This run uses the IHP SG13G2 PDK with a modified .lib file. The gates' delay, capacitance and power values were changed, so the results differ from those of the original IHP SG13G2. The other PDK files (.lef, .gds, wire RC) are unchanged.

<file path="src/rtl/speles_pkg.sv">
`default_nettype none
// ============================================================================
//  Package : speles_pkg
//  Purpose : Shared state encoding for the binary-number guessing game
//            controller and its helpers.
//  Rev     : 1.0  initial release
// ============================================================================
package speles_pkg;

   // Encoding is visible on the state output port; keep values fixed.
   typedef enum logic [1:0] {
      ST_IDLE  = 2'd0,
      ST_PLAY  = 2'd1,
      ST_CHECK = 2'd2,
      ST_OVER  = 2'd3
   } state_t;

endpackage : speles_pkg
`default_nettype wire

</file>
<file path="src/rtl/speles_timer.sv">
`default_nettype none
// ============================================================================
//  Module  : speles_timer
//  Purpose : Per-round countdown. Clear beats load beats decrement; the
//            decrement happens on tick unless frozen and stops at zero.
//            expire flags the tick that takes the count from 1 to 0.
//  Rev     : 1.0  initial release
// ============================================================================
module speles_timer #(
   parameter int TIME_W = 5
) (
   input  logic              clk,
   input  logic              rst,
   input  logic              clear,
   input  logic              load,
   input  logic [TIME_W-1:0] load_val,
   input  logic              tick,
   input  logic              freeze,
   output logic [TIME_W-1:0] value,
   output logic              expire
);

   logic [TIME_W-1:0] value_q;

   // Countdown register with clear/load/decrement priority.
   always_ff @(posedge clk) begin
      if (rst || clear) begin
         value_q <= '0;
      end else if (load) begin
         value_q <= load_val;
      end else if (tick && !freeze && (value_q != '0)) begin
         value_q <= value_q - TIME_W'(1);
      end
   end

   assign value  = value_q;
   // Combinational so the controller can react in the same cycle.
   assign expire = tick && !freeze && (value_q == TIME_W'(1));

endmodule : speles_timer
`default_nettype wire

</file>
<file path="src/rtl/speles_logika_v2.sv">
`default_nettype none
// ============================================================================
//  Module  : speles_logika_v2
//  Purpose : Game controller for the binary guessing game: IDLE/PLAY/CHECK/
//            OVER sequencing, level counter, per-level countdown reload and
//            optional lives.
//  Config  : SPELES_LIVES_EN - when defined, wrong guesses and timeouts cost
//            a life instead of ending the game immediately.
//  Rev     : 1.0  initial release
// ============================================================================
module speles_logika_v2
   import speles_pkg::*;
#(
   parameter int LEVEL_W   = 8,
   parameter int MAX_LEVEL = 255,
   parameter int TIME_W    = 5,
   parameter int TIME_INIT = 20,
   parameter int TIME_STEP = 1,
   parameter int TIME_MIN  = 5,
   parameter int LIVES     = 3
) (
   input  logic               clk,
   input  logic               rst,
   input  logic               guess_b,
   input  logic               cmp_r,
   input  logic               end_f,
   input  logic               tick,
   output logic [1:0]         state,
   output logic [LEVEL_W-1:0] level,
   output logic               time_f,
   output logic [TIME_W-1:0]  time_v,
   output logic               g_enable,
   output logic               win,
   output logic [2:0]         lives
);

   // Reload arithmetic runs wide enough that (level-1)*TIME_STEP never wraps.
   localparam int RW = LEVEL_W + TIME_W;

   localparam logic [2:0] LIVES_CFG = 3'(LIVES);
`ifdef SPELES_LIVES_EN
   localparam logic [2:0] LIVES_INIT = LIVES_CFG;
`else
   // Lives feature compiled out: the counter is held at zero.
   localparam logic [2:0] LIVES_INIT = LIVES_CFG & 3'd0;
`endif

   state_t               state_q, state_d;
   logic                 guess_q;
   logic                 press;
   logic [LEVEL_W-1:0]   level_q, level_d;
   logic                 time_f_q, time_f_d;
   logic                 win_q, win_d;
   logic [2:0]           lives_q, lives_d;
   logic                 g_enable_q;
   logic                 wrong;
   logic [LEVEL_W-1:0]   reload_lvl;
   logic                 tmr_load, tmr_clear, tmr_freeze, tmr_expire;
   logic [TIME_W-1:0]    tmr_load_val, tmr_value;

   // Seconds granted for a round at level lvl, clamped at TIME_MIN.
   function automatic logic [TIME_W-1:0] reload_for(input logic [LEVEL_W-1:0] lvl);
      logic [RW-1:0] steps;
      logic [RW-1:0] init_e;
      logic [RW-1:0] min_e;
      steps  = (RW'(lvl) - RW'(1)) * RW'(TIME_STEP);
      init_e = RW'(TIME_INIT);
      min_e  = RW'(TIME_MIN);
      if (steps > (init_e - min_e)) begin
         return TIME_W'(TIME_MIN);
      end
      return TIME_W'(init_e - steps);
   endfunction

   assign press = guess_b && !guess_q;

   // Timer only counts in PLAY, and abort or press in the same cycle win over tick.
   assign tmr_freeze   = !((state_q == ST_PLAY) && !end_f && !press);
   assign tmr_load_val = reload_for(reload_lvl);

   speles_timer #(
      .TIME_W (TIME_W)
   ) u_timer (
      .clk      (clk),
      .rst      (rst),
      .clear    (tmr_clear),
      .load     (tmr_load),
      .load_val (tmr_load_val),
      .tick     (tick),
      .freeze   (tmr_freeze),
      .value    (tmr_value),
      .expire   (tmr_expire)
   );

   // Next-state and next-register logic; abort beats press beats tick.
   always_comb begin
      state_d    = state_q;
      level_d    = level_q;
      time_f_d   = time_f_q;
      win_d      = win_q;
      lives_d    = lives_q;
      tmr_load   = 1'b0;
      tmr_clear  = 1'b0;
      reload_lvl = level_q;
      wrong      = 1'b0;

      case (state_q)
         ST_IDLE: begin
            if (press) begin
               state_d    = ST_PLAY;
               level_d    = LEVEL_W'(1);
               time_f_d   = 1'b0;
               win_d      = 1'b0;
               lives_d    = LIVES_INIT;
               reload_lvl = LEVEL_W'(1);
               tmr_load   = 1'b1;
            end
         end
         ST_PLAY: begin
            if (end_f) begin
               state_d = ST_OVER;
            end else if (press) begin
               state_d = ST_CHECK;
            end else if (tmr_expire) begin
               time_f_d = 1'b1;
               wrong    = 1'b1;
            end
         end
         ST_CHECK: begin
            if (end_f) begin
               state_d = ST_OVER;
            end else if (press) begin
               if (cmp_r) begin
                  if (level_q == LEVEL_W'(MAX_LEVEL)) begin
                     state_d = ST_OVER;
                     win_d   = 1'b1;
                  end else begin
                     state_d    = ST_PLAY;
                     level_d    = level_q + LEVEL_W'(1);
                     reload_lvl = level_q + LEVEL_W'(1);
                     tmr_load   = 1'b1;
                  end
               end else begin
                  wrong = 1'b1;
               end
            end
         end
         ST_OVER: begin
            if (press) begin
               state_d   = ST_IDLE;
               level_d   = '0;
               time_f_d  = 1'b0;
               win_d     = 1'b0;
               lives_d   = 3'd0;
               tmr_clear = 1'b1;
            end
         end
         default: state_d = ST_IDLE;
      endcase

`ifdef SPELES_LIVES_EN
      if (wrong) begin
         if (lives_q <= 3'd1) begin
            lives_d = 3'd0;
            state_d = ST_OVER;
         end else begin
            lives_d    = lives_q - 3'd1;
            reload_lvl = level_q;
            tmr_load   = 1'b1;
            time_f_d   = 1'b0;
            state_d    = ST_PLAY;
         end
      end
`else
      if (wrong) begin
         state_d = ST_OVER;
      end
`endif
   end

   // State and game registers.
   always_ff @(posedge clk) begin
      if (rst) begin
         state_q    <= ST_IDLE;
         guess_q    <= 1'b0;
         level_q    <= '0;
         time_f_q   <= 1'b0;
         win_q      <= 1'b0;
         lives_q    <= 3'd0;
         g_enable_q <= 1'b0;
      end else begin
         state_q    <= state_d;
         guess_q    <= guess_b;
         level_q    <= level_d;
         time_f_q   <= time_f_d;
         win_q      <= win_d;
         lives_q    <= lives_d;
         g_enable_q <= (state_d == ST_PLAY);
      end
   end

   assign state    = state_q;
   assign level    = level_q;
   assign time_f   = time_f_q;
   assign time_v   = tmr_value;
   assign g_enable = g_enable_q;
   assign win      = win_q;
   assign lives    = lives_q;

endmodule : speles_logika_v2
`default_nettype wire

</file>
<file path="config.mk">
export PLATFORM = ihp-sg13g2
export DESIGN_NAME = speles_logika_v2
export DESIGN_NICKNAME = d
export VERILOG_FILES = /design/src/rtl/speles_pkg.sv /design/src/rtl/speles_timer.sv /design/src/rtl/speles_logika_v2.sv
export SDC_FILE = /design/constraint.sdc
export NUM_CORES = 1
export LEC_CHECK = 0
export ABC_AREA = 0
export BUFFER_PORTS_ARGS = -buffer_cell sg13g2_buf_2
export CAP_MARGIN = 5
export CORE_MARGIN = 20
export CORE_UTILIZATION = 55
export DETAILED_ROUTE_END_ITERATION = 7
export LIB_FILES = /design/modified/sg13g2_stdcell_typ_1p20V_25C.lib
export PLACE_DENSITY = 0.8
export SYNTH_ARGS = -nofsm -noshare
export SYNTH_HDL_FRONTEND = slang
export SYNTH_SLANG_ARGS = --single-unit
</file>
<file path="constraint.sdc">
create_clock -name clk -period 1.8 [get_ports clk]
set_input_delay 0.18 -clock clk [delete_from_list [all_inputs] [get_ports clk]]
set_output_delay 0.18 -clock clk [all_outputs]
set_load 0.01 [all_outputs]
</file>
<file path="ihp-sg13g2_excerpts/config.mk">
# Excerpt of ihp-sg13g2/config.mk
# The design's config.mk overrides what is set with ?=.
export DONT_USE_CELLS += \
sg13g2_lgcp_1 \
sg13g2_sighold \
sg13g2_slgcp_1 \
sg13g2_dfrbp_2
export CORE_MARGIN ?= 17.5
export PLACE_DENSITY ?= 0.65
export MIN_ROUTING_LAYER    ?= Metal2
export MAX_ROUTING_LAYER    ?= Metal5
</file>
<file path="ihp-sg13g2_excerpts/tech.lef">
# Excerpt of ihp-sg13g2/lef/sg13g2_tech.lef
LAYER Metal2
  TYPE ROUTING ;
  DIRECTION VERTICAL ;
  PITCH 0.48 ;
  WIDTH 0.20 ;
END Metal2
LAYER Metal3
  TYPE ROUTING ;
  DIRECTION HORIZONTAL ;
  PITCH 0.42 ;
  WIDTH 0.20 ;
END Metal3
LAYER Metal4
  TYPE ROUTING ;
  DIRECTION VERTICAL ;
  PITCH 0.48 ;
  WIDTH 0.20 ;
END Metal4
LAYER Metal5
  TYPE ROUTING ;
  DIRECTION HORIZONTAL ;
  PITCH 0.42 ;
  WIDTH 0.20 ;
END Metal5
# Excerpt of ihp-sg13g2/lef/sg13g2_stdcell.lef
SITE CoreSite
  CLASS CORE ;
  SIZE 0.48 BY 3.78 ;
END CoreSite
</file>
<file path="ihp-sg13g2_excerpts/setRC.tcl">
# Excerpt of ihp-sg13g2/setRC.tcl
# Resistance in kohm and capacitance in pF, per um of wire. Final timing uses extracted values instead.
set_layer_rc -layer Metal2 -resistance 2.53519E-03 -capacitance 1.69121E-04
set_layer_rc -layer Metal3 -resistance 1.54329E-03 -capacitance 1.82832E-04
set_layer_rc -layer Metal4 -resistance 6.31424E-04 -capacitance 1.66454E-04
set_layer_rc -layer Metal5 -resistance 6.84051E-04 -capacitance 8.57431E-05
set_wire_rc -signal -resistance 2.07259E-03 -capacitance 1.73072E-04
set_wire_rc -clock -resistance 2.48603E-03 -capacitance 1.44812E-04
</file>
<file path="ihp-sg13g2_excerpts/modified/cells.lib">
/* Modified .lib (not the original IHP SG13G2 values) */
/* Excerpt of the modified library that the flow read. Cells: for some kinds of gate, the type with
   the most total area after synthesis (run 1). It also covers part of the worst setup path after
   synthesis (run 1). Some of that path's arcs have their delay table, with only the index points
   near the path's slews and loads. Where several tables fit an arc's edges, the slowest sets its
   delay; tables that set no delay on this path are left out. Further tables are examples, with
   their first few index points only. Other cells, attributes and tables are omitted. */
/* /design/modified/sg13g2_stdcell_typ_1p20V_25C.lib (modified) */
library (sg13g2_stdcell_typ_1p20V_25C) {
  delay_model : table_lookup;
  capacitive_load_unit (1,pf);
  leakage_power_unit : "1pW";
  time_unit : "1ns";
  voltage_unit : "1V";
  input_threshold_pct_fall : 50;
  input_threshold_pct_rise : 50;
  nom_voltage : 1.2;
  output_threshold_pct_fall : 50;
  output_threshold_pct_rise : 50;
  slew_lower_threshold_pct_fall : 20;
  slew_lower_threshold_pct_rise : 20;
  slew_upper_threshold_pct_fall : 80;
  slew_upper_threshold_pct_rise : 80;
  power_lut_template (POWER_7x7ds1) {
    variable_1 : input_transition_time;
    variable_2 : total_output_net_capacitance;
  }
  lu_table_template (TIMING_DELAY_7x7ds1) {
    variable_1 : input_net_transition;
    variable_2 : total_output_net_capacitance;
  }
  power_lut_template (passive_POWER_7x1ds1) {
    variable_1 : input_transition_time;
  }
  cell (sg13g2_a21oi_1) {
    area : 9.072;
    cell_leakage_power : 270.166;
    pin (Y) {
      direction : "output";
      function : "!((A1*A2)+B1)";
      internal_power () {
        related_pin : "B1";
        rise_power (POWER_7x7ds1) {
          index_1 ("0.0186, 0.0966");
          index_2 ("0.001, 0.0234");
          values ( \
            "0.00273393, 0.0032794", \
            "0.00266146, 0.00297601" \
          );
        }
      }
    }
    pin (A1) {
      direction : "input";
      capacitance : 0.00370712;
    }
    pin (A2) {
      direction : "input";
      capacitance : 0.00375087;
    }
    pin (B1) {
      direction : "input";
      capacitance : 0.0035403;
    }
  }
  cell (sg13g2_a22oi_1) {
    area : 10.8486;
    pin (Y) {
      direction : "output";
      function : "!((A1*A2)+(B1*B2))";
      timing () {
        related_pin : "B1";
        timing_sense : negative_unate;
        timing_type : combinational;
        when : "(A1 * !A2)";
        cell_rise (TIMING_DELAY_7x7ds1) {
          index_1 ("0.0186, 0.0966, 0.174");
          index_2 ("0.001, 0.0234");
          values ( \
            "0.0621433, 0.206321", \
            "0.095477, 0.245497", \
            "0.118214, 0.283001" \
          );
        }
      }
    }
    pin (A1) {
      direction : "input";
      capacitance : 0.00381744;
    }
    pin (A2) {
      direction : "input";
      capacitance : 0.0038077;
    }
    pin (B1) {
      direction : "input";
      capacitance : 0.00373658;
    }
    pin (B2) {
      direction : "input";
      capacitance : 0.00370893;
    }
  }
  cell (sg13g2_and2_1) {
    area : 9.072;
    cell_leakage_power : 161.004;
    pin (X) {
      direction : "output";
      function : "(A*B)";
      timing () {
        related_pin : "A";
        timing_sense : positive_unate;
        timing_type : combinational;
        cell_rise (TIMING_DELAY_7x7ds1) {
          index_1 ("0.0186, 0.0966, 0.174");
          index_2 ("0.001, 0.0234");
          values ( \
            "0.0702754, 0.143187", \
            "0.104396, 0.17834", \
            "0.126788, 0.201607" \
          );
        }
      }
    }
    pin (A) {
      direction : "input";
      capacitance : 0.00289852;
    }
    pin (B) {
      direction : "input";
      capacitance : 0.00289118;
    }
  }
  cell (sg13g2_buf_1) {
    area : 7.2576;
    cell_leakage_power : 210.705;
    pin (X) {
      direction : "output";
      function : "A";
      timing () {
        related_pin : "A";
        timing_sense : positive_unate;
        timing_type : combinational;
        cell_rise (TIMING_DELAY_7x7ds1) {
          index_1 ("0.0186, 0.0966, 0.174");
          index_2 ("0.001, 0.0234");
          values ( \
            "0.0800184, 0.185657", \
            "0.133589, 0.240257", \
            "0.167099, 0.274954" \
          );
        }
      }
    }
    pin (A) {
      direction : "input";
      capacitance : 0.00242183;
    }
  }
  cell (sg13g2_dfrbpq_1) {
    area : 48.9888;
    cell_leakage_power : 990.401;
    pin (Q) {
      direction : "output";
      function : "IQ";
      timing () {
        related_pin : "CLK";
        timing_sense : non_unate;
        timing_type : rising_edge;
        cell_rise (TIMING_DELAY_7x7ds1) {
          index_1 ("0.0186, 0.0966, 0.174");
          index_2 ("0.0234, 0.039, 0.0648");
          values ( \
            "0.228203, 0.272818, 0.346844", \
            "0.267493, 0.312228, 0.385885", \
            "0.293807, 0.338531, 0.412177" \
          );
        }
      }
    }
    pin (CLK) {
      direction : "input";
      capacitance : 0.00249271;
      internal_power () {
        rise_power (passive_POWER_7x1ds1) {
          index_1 ("0.0186, 0.0966");
          values ( \
            "0.0176749, 0.0170568" \
          );
        }
      }
    }
    pin (D) {
      direction : "input";
      capacitance : 0.00127766;
    }
    pin (RESET_B) {
      direction : "input";
      capacitance : 0.00457799;
    }
    ff (IQ,IQN) {
      clear : "RESET_B'";
      clocked_on : "CLK";
      next_state : "D";
    }
  }
  cell (sg13g2_inv_1) {
    area : 5.4432;
    cell_leakage_power : 93.8748;
    pin (Y) {
      direction : "output";
      function : "!(A)";
      timing () {
        related_pin : "A";
        timing_sense : negative_unate;
        timing_type : combinational;
        cell_rise (TIMING_DELAY_7x7ds1) {
          index_1 ("0.0186, 0.0966");
          index_2 ("0.001, 0.0234, 0.039");
          values ( \
            "0.0191252, 0.0789541, 0.119167", \
            "0.0370451, 0.118462, 0.160278" \
          );
        }
      }
    }
    pin (A) {
      direction : "input";
      capacitance : 0.00263805;
    }
  }
  cell (sg13g2_nand2_1) {
    area : 7.2576;
    cell_leakage_power : 99.1196;
    pin (Y) {
      direction : "output";
      function : "!(A*B)";
    }
    pin (A) {
      direction : "input";
      capacitance : 0.00256848;
    }
    pin (B) {
      direction : "input";
      capacitance : 0.00265053;
    }
  }
  cell (sg13g2_nand4_1) {
    area : 10.8864;
    pin (Y) {
      direction : "output";
      function : "!(A*B*C*D)";
      timing () {
        related_pin : "A";
        timing_sense : negative_unate;
        timing_type : combinational;
        cell_fall (TIMING_DELAY_7x7ds1) {
          index_1 ("0.0186, 0.0966");
          index_2 ("0.001, 0.0234");
          values ( \
            "0.0925704, 0.38266", \
            "0.13492, 0.436592" \
          );
        }
      }
    }
    pin (A) {
      direction : "input";
      capacitance : 0.00255522;
    }
    pin (B) {
      direction : "input";
      capacitance : 0.0026792;
    }
    pin (C) {
      direction : "input";
      capacitance : 0.00269587;
    }
    pin (D) {
      direction : "input";
      capacitance : 0.00266941;
    }
  }
  cell (sg13g2_nor2_1) {
    area : 7.2576;
    cell_leakage_power : 146.775;
    pin (Y) {
      direction : "output";
      function : "!(A+B)";
    }
    pin (A) {
      direction : "input";
      capacitance : 0.0040441;
    }
    pin (B) {
      direction : "input";
      capacitance : 0.00388235;
    }
  }
  cell (sg13g2_nor2_2) {
    area : 10.8864;
    pin (Y) {
      direction : "output";
      function : "!(A+B)";
      timing () {
        related_pin : "A";
        timing_sense : negative_unate;
        timing_type : combinational;
        cell_rise (TIMING_DELAY_7x7ds1) {
          index_1 ("0.174, 0.3294, 0.6408");
          index_2 ("0.001, 0.0234");
          values ( \
            "0.0656396, 0.141442", \
            "0.0780043, 0.174665", \
            "0.0911275, 0.223215" \
          );
        }
      }
    }
    pin (A) {
      direction : "input";
      capacitance : 0.00771842;
    }
    pin (B) {
      direction : "input";
      capacitance : 0.00745375;
    }
  }
  cell (sg13g2_o21ai_1) {
    area : 9.072;
    cell_leakage_power : 219.087;
    pin (Y) {
      direction : "output";
      function : "!((A1+A2)*B1)";
      timing () {
        related_pin : "A1";
        timing_sense : negative_unate;
        timing_type : combinational;
        cell_rise (TIMING_DELAY_7x7ds1) {
          index_1 ("0.0186, 0.0966");
          index_2 ("0.001, 0.0234");
          values ( \
            "0.0835519, 0.279534", \
            "0.119185, 0.32004" \
          );
        }
      }
      internal_power () {
        related_pin : "B1";
        rise_power (POWER_7x7ds1) {
          index_1 ("0.0186, 0.0966, 0.174");
          index_2 ("0.001, 0.0234, 0.039");
          values ( \
            "0.00169162, 0.0022046, 0.00219698", \
            "0.00153842, 0.00196884, 0.00200777", \
            "0.00168653, 0.00182435, 0.00196055" \
          );
        }
      }
    }
    pin (A1) {
      direction : "input";
      capacitance : 0.00306811;
    }
    pin (A2) {
      direction : "input";
      capacitance : 0.00303995;
    }
    pin (B1) {
      direction : "input";
      capacitance : 0.00292076;
    }
  }
  cell (sg13g2_or4_1) {
    area : 14.5152;
    cell_leakage_power : 201.057;
    pin (X) {
      direction : "output";
      function : "(A+B+C+D)";
      timing () {
        related_pin : "B";
        timing_sense : positive_unate;
        timing_type : combinational;
        cell_rise (TIMING_DELAY_7x7ds1) {
          index_1 ("0.0966, 0.174");
          index_2 ("0.001, 0.0234");
          values ( \
            "0.170836, 0.279257", \
            "0.215607, 0.32591" \
          );
        }
      }
    }
    pin (A) {
      direction : "input";
      capacitance : 0.00225143;
    }
    pin (B) {
      direction : "input";
      capacitance : 0.00217252;
    }
    pin (C) {
      direction : "input";
      capacitance : 0.00214402;
    }
    pin (D) {
      direction : "input";
      capacitance : 0.00207259;
    }
  }
  cell (sg13g2_tiehi) {
    area : 7.2576;
    cell_leakage_power : 87.6798;
    pin (L_HI) {
      direction : "output";
      function : "1";
    }
  }
  cell (sg13g2_xnor2_1) {
    area : 14.5152;
    cell_leakage_power : 294.098;
    pin (Y) {
      direction : "output";
      function : "!(A^B)";
      timing () {
        related_pin : "A";
        timing_sense : positive_unate;
        timing_type : combinational;
        when : "B";
        cell_fall (TIMING_DELAY_7x7ds1) {
          index_1 ("0.174, 0.3294");
          index_2 ("0.001, 0.0234");
          values ( \
            "0.183545, 0.320933", \
            "0.231013, 0.36993" \
          );
        }
      }
    }
    pin (A) {
      direction : "input";
      capacitance : 0.0062964;
    }
    pin (B) {
      direction : "input";
      capacitance : 0.00569891;
    }
  }
}
</file>
The following results are with the modified .lib, not the original.
Cells and area after synthesis (run 1), for the excerpt's cell types
{"cell_type": "dfrbpq_1", "count": 19, "area_um2": 930.8}
{"cell_type": "o21ai_1", "count": 21, "area_um2": 190.5}
{"cell_type": "a21oi_1", "count": 14, "area_um2": 127.0}
{"cell_type": "nor2_1", "count": 14, "area_um2": 101.6}
{"cell_type": "nand2_1", "count": 13, "area_um2": 94.3}
{"cell_type": "nand4_1", "count": 7, "area_um2": 76.2}
{"cell_type": "a22oi_1", "count": 7, "area_um2": 75.9}
{"cell_type": "and2_1", "count": 5, "area_um2": 45.4}
{"cell_type": "buf_1", "count": 6, "area_um2": 43.5}
{"cell_type": "inv_1", "count": 8, "area_um2": 43.5}
{"cell_type": "xnor2_1", "count": 3, "area_um2": 43.5}
{"cell_type": "or4_1", "count": 1, "area_um2": 14.5}
{"cell_type": "nor2_2", "count": 1, "area_um2": 10.9}
{"cell_type": "tiehi", "count": 1, "area_um2": 7.3}
{"cell_type": "other types (14)", "count": 47, "area_um2": 500.8}
{"cell_type": "all cells", "count": 167, "area_um2": 2305.8}

Slew, load and delay along the worst setup path after synthesis (run 1)
No wires, ideal clock.
{"block": "synth_path_start", "path_kind": "flip-flop to flip-flop", "launch_clock_arrival_ns": 0.0000}
{"cell_type": "dfrbpq_1", "pins": "CLK->Q", "edges": "rise->rise", "in_slew_ns": 0.0000, "load_cap_pF": 0.0288, "cell_delay_ns": 0.2344}
{"cell_type": "nand4_1", "pins": "D->Y", "edges": "rise->fall", "in_slew_ns": 0.1286, "load_cap_pF": 0.0145, "cell_delay_ns": 0.3676}
{"cell_type": "nor2_2", "pins": "A->Y", "edges": "fall->rise", "in_slew_ns": 0.3293, "load_cap_pF": 0.0126, "cell_delay_ns": 0.1280}
{"cell_type": "or4_1", "pins": "B->X", "edges": "rise->rise", "in_slew_ns": 0.1018, "load_cap_pF": 0.0055, "cell_delay_ns": 0.1956}
{"cell_type": "nand4_1", "pins": "A->Y", "edges": "rise->fall", "in_slew_ns": 0.0599, "load_cap_pF": 0.0117, "cell_delay_ns": 0.2566}
{"cell_type": "xnor2_1", "pins": "A->Y", "edges": "fall->fall", "in_slew_ns": 0.2738, "load_cap_pF": 0.0036, "cell_delay_ns": 0.2299}
{"cell_type": "a22oi_1", "pins": "B1->Y", "edges": "fall->rise", "in_slew_ns": 0.0966, "load_cap_pF": 0.0040, "cell_delay_ns": 0.1156}
{"cell_type": "nor2_1", "pins": "A->Y", "edges": "rise->fall", "in_slew_ns": 0.1014, "load_cap_pF": 0.0013, "cell_delay_ns": 0.0469}
{"block": "synth_capture", "arrival_ns": 1.5744, "required_ns": 1.6758, "slack_ns": 0.1014}

The following results are with the modified .lib, not the original.
==> qor.csv, run 1 <==
stage;metric;value;unit
hold_path;Hold Path Origin;guess_b;
sta;RSZ-0062 raised after global routing;yes;
routing;DRC Markers;0;
power;final total power;1290;uW
routing;Routed Metal3 length;2320;um
floorplan;row count;16;
placement;RD Place Congestion;0.504;
hold_path;Hold Crit Depth;2;
flow_run;Max-Cap Viols;0;
sta;Max-slew headroom;86.3;%
power;Clock Power Share;13.3;%
yosys;Post-Syn Instances;167;
power;Net Sw Power;186;uW
sta;max-fanout violation count;0;
yosys;Syn. warnings;1;
sta;Hold Violations, Final;0;
hold_path;Min-Delay Endpoint;guess_q$_SDFF_PP0_;
finish;final instance area;2940;sq um
sta;# setup viols final;0;
power;Comb pwr share;12.6;%
setup_path;worst r2r path cells;9;
floorplan;Die Wd;105;um
yosys;post-synthesis sequential area ratio;40.4;%
hold_path;Worst Hold Class;in -> reg;
clock_network;Clock transition at path regs;0.09;ns
outcome;run status;completed;
clock_network;CTS H-tree depth;2;
setup_path;startpoint type of the worst setup path;flip-flop;
routing;Vias;1495;
power;Sw Ratio;14.4;%
routing;DRT antenna net count;0;
routing;drt pass-1 iters;4;
power;peak supply drop;3.14;mV
global_routing;GRT Resource Usage Total;6.48;%
setup_path;reg-to-reg endpoint;u_timer.value[3]$_SDFFE_PP0P_;
yosys;Synth Cell Area;2310;sq um
sta;Layout Skew;0.00961;ns
global_routing;gr ovfl total;0;
global_routing;initial antenna violation count;0;
finish;Final Util;75.6;%
finish;Area Growth Syn to Fin;27.5;%
placement;Cell Area, Placed;2770;sq um
yosys;synthesized area per cell;13.8;sq um
sta;minimum clock period;1.74;ns
setup_path;critical-path cell list;nand4_1, buf_2, nor2_2, buf_1, nor2_1, o21ai_1, buf_1, a22oi_1, nor2_1;
setup_path;Setup CP Type;reg -> reg;
sta;Slew @ Worst Pin;0.344;ns
sta;period utilization;96.8;%
clock_network;Num CTS Buffers;5;
floorplan;Initial Util;59.3;%
setup_path;crit path max fanout;5;
clock_network;clk sinks;19;
floorplan;die height;105;um
setup_path;r2r setup slk;0.06;ns
power;Int Pwr;1110;uW
power;sequential power share;74.0;%
finish;ant diodes;0;
floorplan;Tapcells;0;
clock_network;Worst-Skew Late Latency;0.34;ns
yosys;Seq cells post-synth;19;
placement;Post-DP HPWL;3960;um
setup_path;Worst Path Required;2.01;ns
setup_path;Top delay family on crit path;buffers and inverters;
finish;final net count;249;
setup_path;R2R Path Start;level[2]$_SDFFE_PP0P_;
power;Pwr Density;439;nW/um^2
global_routing;largest net degree at the start of global routing;9;
yosys;synth unique cells;28;
placement;Port Buf Inserts;23;
routing;wire per inst;21.2;um
clock_network;Post-CTS Hold Fix Bufs;0;
clock_network;CTS tree;done;
setup_path;CP max-delay cell;o21ai_1;
yosys;Main synth FF type;dfrbpq_1;
floorplan;I/O pins;27;
routing;WL Metal4;273;um
routing;DRT iter0 DRCs;160;
setup_path;worst path bufs/invs;3;
setup_path;Arrival @ worst endpoint;1.96;ns
global_routing;first-pass GRT wire length;7890;um
global_routing;vias in the first global route;1396;
setup_path;Worst Setup End Kind;flip-flop;
sta;Slew Limit Fails;0;
finish;share of cells above drive strength 1;20.2;%
clock_network;Clock Tree Root;buf_2;
routing;vias per inst;6.18;
routing;DRT Metal2 WL;2490;um
setup_path;Max stage delay on crit path;0.27;ns
routing;routed wire length;5120;um
sta;Max Fclk;574;MHz
power;LEAKAGE;0.122;uW
clock_network;Max Buffers Root-to-Sink;2;
floorplan;full die area;11000;sq um
floorplan;area of the core;3890;sq um
==> worst max path at each step <==
| stage | start | to | slack [ns] | cells after the start |
|---|---|---|---|---|
| 2_1_floorplan | level[3]$_SDFFE_PP0P_ | u_timer.value[3]$_SDFFE_PP0P_ | 0.10 | 7 |
| 3_3_place_gp | cmp_r | u_timer.value[3]$_SDFFE_PP0P_ | 0.01 | 8 |
| 3_5_place_dp | cmp_r | u_timer.value[3]$_SDFFE_PP0P_ | -0.1 | 8 |
| 4_1_cts | level[1]$_SDFFE_PP0P_ | u_timer.value[1]$_SDFFE_PP0P_ | 0.003 | 8 |
| 5_1_grt | level[2]$_SDFFE_PP0P_ | u_timer.value[3]$_SDFFE_PP0P_ | -0.12 | 9 |
| 6_report | level[2]$_SDFFE_PP0P_ | u_timer.value[3]$_SDFFE_PP0P_ | 0.06 | 9 |
==> area by class of cell <==
| type | count | area (sq um) |
|---|---|---|
| Sequential cell | 19 | 943 |
| Fill cell | 186 | 949 |
| Clock buffer | 5 | 45.4 |
| Clock inverter | 1 | 5.44 |
| Multi-Input combinational cell | 129 | 1240 |
| Tie cell | 22 | 160 |
| Timing Repair Buffer | 58 | 499 |
| Inverter | 8 | 43.5 |
==> per-stage QoR <==
stage                     setup slack [ns]  setup TNS (ns)  hold slack (ns)  std cells
after floorplan                      0.101               0            0.244        187
after global placement              0.0122               0            0.334        227
after detailed placement           -0.0957         -0.0985            0.336        227
after CTS                          0.00285               0           0.0242        233
after global routing                -0.121          -0.567          0.00745        242
final                               0.0572               0           0.0507        242
==> logic make-up after synthesis <==
kind of cell / Yosys count / share of synthesized area [%]
xor gates and xnor gates: 4 / 2.52
AOI/OAI and AO/OA: 48 / 20.6
and+or+nand+nor: 77 / 30.3
buffers and inverters: 17 / 5.59
other: 2 / 0.629
DFF: 19 / 40.4
==> synthesized netlist by cell type, drive strengths merged (5+ instances only) <==
cell,instances,area [sq um]
nand2b,5,45.4
nand3,6,54.4
and2,5,45.4
dfrbpq,19,931
nor2,15,112
nor3,10,90.7
nor2b,7,67.1
a22oi,7,75.9
nand4,7,76.2
buf,9,85.3
o21ai,21,191
nand2,13,94.3
a21oi,14,127
inv,8,43.5
==> sequential cells by signal, indices dropped and copies added (netlist names) <==
signal and count:
time_f 1, u_timer.value 5, g_enable 1, win 1, guess_q 1, level 8
state 2
==> repair_timing <==
item	4_1_cts	5_1_grt
pin swaps	1	15
gates resized for setup	0	16
endpoints found under the setup margin	1	10
endpoints found under the hold margin	0	0
setup buffers	0	9
==> per-layer routing <==
layer / vias up / global-route usage, % / part of all wire [%]
Metal1: 739 / - / -
Metal2: 686 / 15.3 / 49
Metal3: 65 / 11.1 / 45
Metal4: 5 / 0 / 5.3
Metal5: - / 0 / 0.68
==> power by group through the flow <==
stage | Combinational (uW) | Sequential [uW] | Clock, uW
final | 163 | 956 | 172
after global routing | 177 | 954 | 195
after CTS | 154 | 952 | 178
after detailed placement | 153 | 975 | 0
after global placement | 150 | 974 | 0
after floorplan | 97.1 | 976 | 0
==> placed cells by master, fill, tap and decap left out, types with 2 or more instances in the layout <==
master	netlist	layout
nand3_1	6	6
nor2b_1	6	6
nand2_1	13	11
xnor2_1	3	3
a21oi_1	14	14
nand3b_1	4	4
o21ai_1	21	21
inv_1	8	9
and2_1	5	5
nor2_1	14	14
buf_2	2	35
nor4_1	3	3
a22oi_1	7	7
buf_1	6	26
a21o_1	3	3
a221oi_1	3	3
dfrbpq_1	19	12
tielo	1	3
nor3_1	10	10
nand4_1	7	7
nand2b_1	5	4
tiehi	1	19
nand2_2	0	2
dfrbpq_2	0	7
Power figures use the tool's default switching activity.
==> run 2, diff against run 1 <==
--- a/config.mk
+++ b/config.mk
@@ -5,14 +5,14 @@
 export SDC_FILE = /design/constraint.sdc
 export NUM_CORES = 1
 export LEC_CHECK = 0
-export ABC_AREA = 0
+export ABC_AREA = 1
 export BUFFER_PORTS_ARGS = -buffer_cell sg13g2_buf_2
 export CAP_MARGIN = 5
 export CORE_MARGIN = 20
 export CORE_UTILIZATION = 55
 export DETAILED_ROUTE_END_ITERATION = 7
 export LIB_FILES = /design/modified/sg13g2_stdcell_typ_1p20V_25C.lib
-export PLACE_DENSITY = 0.8
+export PLACE_DENSITY = 0.79
 export SYNTH_ARGS = -nofsm -noshare
 export SYNTH_HDL_FRONTEND = slang
 export SYNTH_SLANG_ARGS = --single-unit
==> constraint.sdc (replaced) <==
create_clock -name clk -period 1.7 [get_ports clk]
set_input_delay 0.17 -clock clk [delete_from_list [all_inputs] [get_ports clk]]
set_output_delay 0.17 -clock clk [all_outputs]
set_load 0.01 [all_outputs]
The following results are with the modified .lib, not the original.
==> run 2 against run 1 <==
Compared with the run above: critical path depth is 3 higher; sequential share of layout area is 3.6 points lower; fmax up 3.8%; clock power increased by 15%; largest cell class unchanged; routed wire length rose by 8.8%; critical endpoint unchanged; combinational power is 150% higher; count of clock-buffer cells in the layout is the same; largest power group unchanged.
==> qor.csv, run 2 <==
stage;metric;value;unit;change
outcome;run status;completed;;
yosys;Post-synth top cells;51 x nor2_1, 47 x inv_1, 28 x a21oi_1;;
sta;Hold Violations, Final;0;;unchanged
clock_network;clk sinks;19;;unchanged
hold_path;Hold Path Origin;rst;;
finish;number of fill cells;233;;+25%
finish;final net count;306;;+23%
routing;Vias;1643;;+9.9%
routing;DRT iter0 DRCs;136;;-15%
setup_path;crit path max fanout;7;;+2
sta;Slew Limit Fails;0;;unchanged
placement;Post-DP HPWL;4310;um;+9.0%
yosys;Syn. warnings;1;;unchanged
setup_path;startpoint type of the worst setup path;flip-flop;;
floorplan;full die area;12000;sq um;+9.3%
routing;wire per inst;18.6;um;-12%
finish;share of cells above drive strength 1;20.7;%;+0.49 points
global_routing;gr ovfl total;0;;unchanged
power;LEAKAGE;0.141;uW;+15%
global_routing;largest net degree at the start of global routing;9;;unchanged
sta;# setup viols final;0;;unchanged
yosys;share of Yosys cell area claimed by the top area cell type;35.0;%;-5.3 points
yosys;Synth area leader;dfrbpq_1;;
finish;commonest non-fill, non-tap cell in the layout;nor2_1;;
sta;minimum hold slack;0.0786;ns;+0.0279 ns
clock_network;CTS tree;done;;
floorplan;die height;109;um;+4.5%
clock_network;Num CTS Buffers;5;;unchanged
finish;most frequent cells in the layout;49 x nor2_1, 48 x inv_1, 29 x buf_2;;
placement;Port Buf Inserts;23;;unchanged
yosys;most frequent cell after synthesis;nor2_1;;
sta;Slew @ Worst Pin;0.252;ns;-0.0922 ns
sta;Max Fclk;596;MHz;+3.8%
clock_network;Max Buffers Root-to-Sink;2;;unchanged
setup_path;Setup CP Type;reg -> reg;;
sta;max-fanout violation count;0;;unchanged
clock_network;Clock Tree Root;buf_2;;
yosys;Post-Syn Instances;230;;+38%
yosys;synth unique cells;26;;-7.1%
routing;vias per inst;5.49;;-11%
floorplan;area of the core;4440;sq um;+14%
clock_network;Worst-Skew Late Latency;0.33;ns;about the same
floorplan;I/O pins;27;;unchanged
routing;DRC Markers;0;;unchanged
clock_network;CTS H-tree depth;2;;unchanged
sta;period utilization;98.8;%;+1.9 points
clock_network;Clock transition at path regs;0.10;ns;about the same
routing;routed wire length;5570;um;+8.8%
sta;Max-slew headroom;89.9;%;+3.7 points
sta;RSZ-0062 raised after global routing;yes;;
setup_path;R2R Path Start;guess_q$_SDFF_PP0_;;
floorplan;Die Wd;109;um;+4.5%
setup_path;Arrival @ worst endpoint;1.88;ns;-0.08 ns
power;Pwr Density;506;nW/um^2;+15%
yosys;Main synth FF type;dfrbpq_1;;
yosys;synthesized area per cell;11.5;sq um;-16%
routing;DRT antenna net count;0;;unchanged
placement;RD Place Congestion;0.494;;-1.9%
hold_path;Worst Hold Class;in -> reg;;
yosys;Synth area leaders;dfrbpq_1 35%, nor2_1 14%, inv_1 9.6%;;
finish;Area Growth Syn to Fin;23.5;%;
setup_path;Worst Setup End Kind;flip-flop;;
floorplan;row count;17;;+1
finish;ant diodes;0;;unchanged
setup_path;Worst Path Required;1.90;ns;-0.11 ns
finish;Final Util;73.9;%;-1.8 points
global_routing;first-pass GRT wire length;8600;um;+9.0%
flow_run;Max-Cap Viols;0;;unchanged
sta;Layout Skew;0.0135;ns;+0.00392 ns
yosys;Synth Cell Area;2660;sq um;+15%
power;peak supply drop;6.36;mV;+100%
floorplan;Tapcells;0;;unchanged
routing;drt pass-1 iters;4;;unchanged
finish;Largest register FFs;8;;unchanged
global_routing;vias in the first global route;1511;;+8.2%
global_routing;initial antenna violation count;0;;unchanged
floorplan;Initial Util;59.8;%;+0.52 points
yosys;post-synthesis sequential area ratio;35.0;%;-5.3 points
global_routing;GRT Resource Usage Total;6.27;%;-0.21 points
sta;minimum clock period;1.68;ns;-0.0640 ns
setup_path;crit path launch;guess_q$_SDFF_PP0_;;
yosys;Seq cells post-synth;19;;unchanged
-- run 2: cell types whose count changed after synthesis, sizes merged, moves of 4 or more --
cell | previous run | this run
a21oi | 14 | 28
a22oi | 7 | 1
and2 | 5 | 1
buf | 9 | 5
inv | 8 | 51
nand2 | 13 | 9
nand2b | 5 | 1
nand3 | 6 | 1
nand3b | 4 | 0
nand4 | 7 | 1
nor2 | 15 | 58
nor2b | 7 | 14
nor3 | 10 | 32
o21ai | 21 | 1
-- run 2: timing repair --
action,4_1_cts,5_1_grt
setup endpoints to repair,0,5
setup buffers,0,9
hold buffers,0,1
gates resized for setup,0,13
hold endpoints to repair,0,1
-- run 2: final cells by class --
class | count | area [sq um] | area share (%)
tie cells | 22 | 160 | 4.87
clock inverters | 1 | 5.44 | 0.166
clock buffers | 5 | 45.4 | 1.38
multi-input cells | 153 | 1440 | 43.8
repair buffers | 48 | 417 | 12.7
flip-flops and latches | 19 | 933 | 28.4
inverters | 51 | 285 | 8.68
-- run 2: cells by family (layout without fill, tap and decap cells) --
kind of cell / count (synthesis) / in the layout / synth area share [%]
compound gates: 33 / 33 / 11.9
simple gates: 118 / 118 / 39.1
buf+inv: 56 / 105 / 12.4
other cells: 2 / 22 / 0.546
flops: 19 / 19 / 35.0
xor+xnor: 2 / 2 / 1.09
-- run 2: power by group --
group / internal [uW] / switching, uW / total (uW)
combinational: 180 / 220 / 400
clock: 97.3 / 101 / 198
sequential: 1040 / 23.3 / 1060
total: 1320 / 344 / 1660
-- run 2: worst max-delay path, stage by stage (launching register included) --
cell	delay (ns)
dfrbpq_1	0.21
nor2_2	0.08
nand2_2	0.22
buf_1	0.20
nor2_1	0.06
inv_1	0.05
nor2_1	0.08
nor2_2	0.07
nor3_2	0.10
nand2_2	0.22
nor2_2	0.13
a21oi_2	0.08
nor2b_1	0.05
-- run 2: stage by stage --
| step | setup slack, ns | setup TNS (ns) | power, uW | instance area [sq um] | instances |
|---|---|---|---|---|---|
| 3_5_place_dp | -0.0310 | -0.0616 | 1460 | 3080 | 283 |
| 6_report | 0.0212 | 0 | 1660 | 3280 | 299 |
| 3_3_place_gp | 0.0108 | 0 | 1460 | 3080 | 283 |
| 5_1_grt | -0.125 | -0.537 | 1720 | 3280 | 299 |
| 4_1_cts | 0.0414 | 0 | 1640 | 3130 | 289 |
| 2_1_floorplan | 0.217 | 0 | 1340 | 2800 | 250 |
-- run 2: worst paths after layout --
check / to / slack, ns / cells after the start
max: u_timer.value[3]$_SDFFE_PP0P_ / 0.02 / 12
min reg2reg: time_f$_SDFFE_PP0P_ / 0.36 / 2
max reg2reg: u_timer.value[3]$_SDFFE_PP0P_ / 0.02 / 12
min: state[1]$_SDFF_PP0_ / 0.08 / 2
-- run 2: metal layers --
layer,global-route usage [%],up-vias,routed length [um],part of all wire (%)
Metal5,0,-,21,0.38
Metal4,0,2,362,6.5
Metal3,8.96,70,2220,40
Metal2,17.2,726,2970,53
Metal1,-,845,-,-
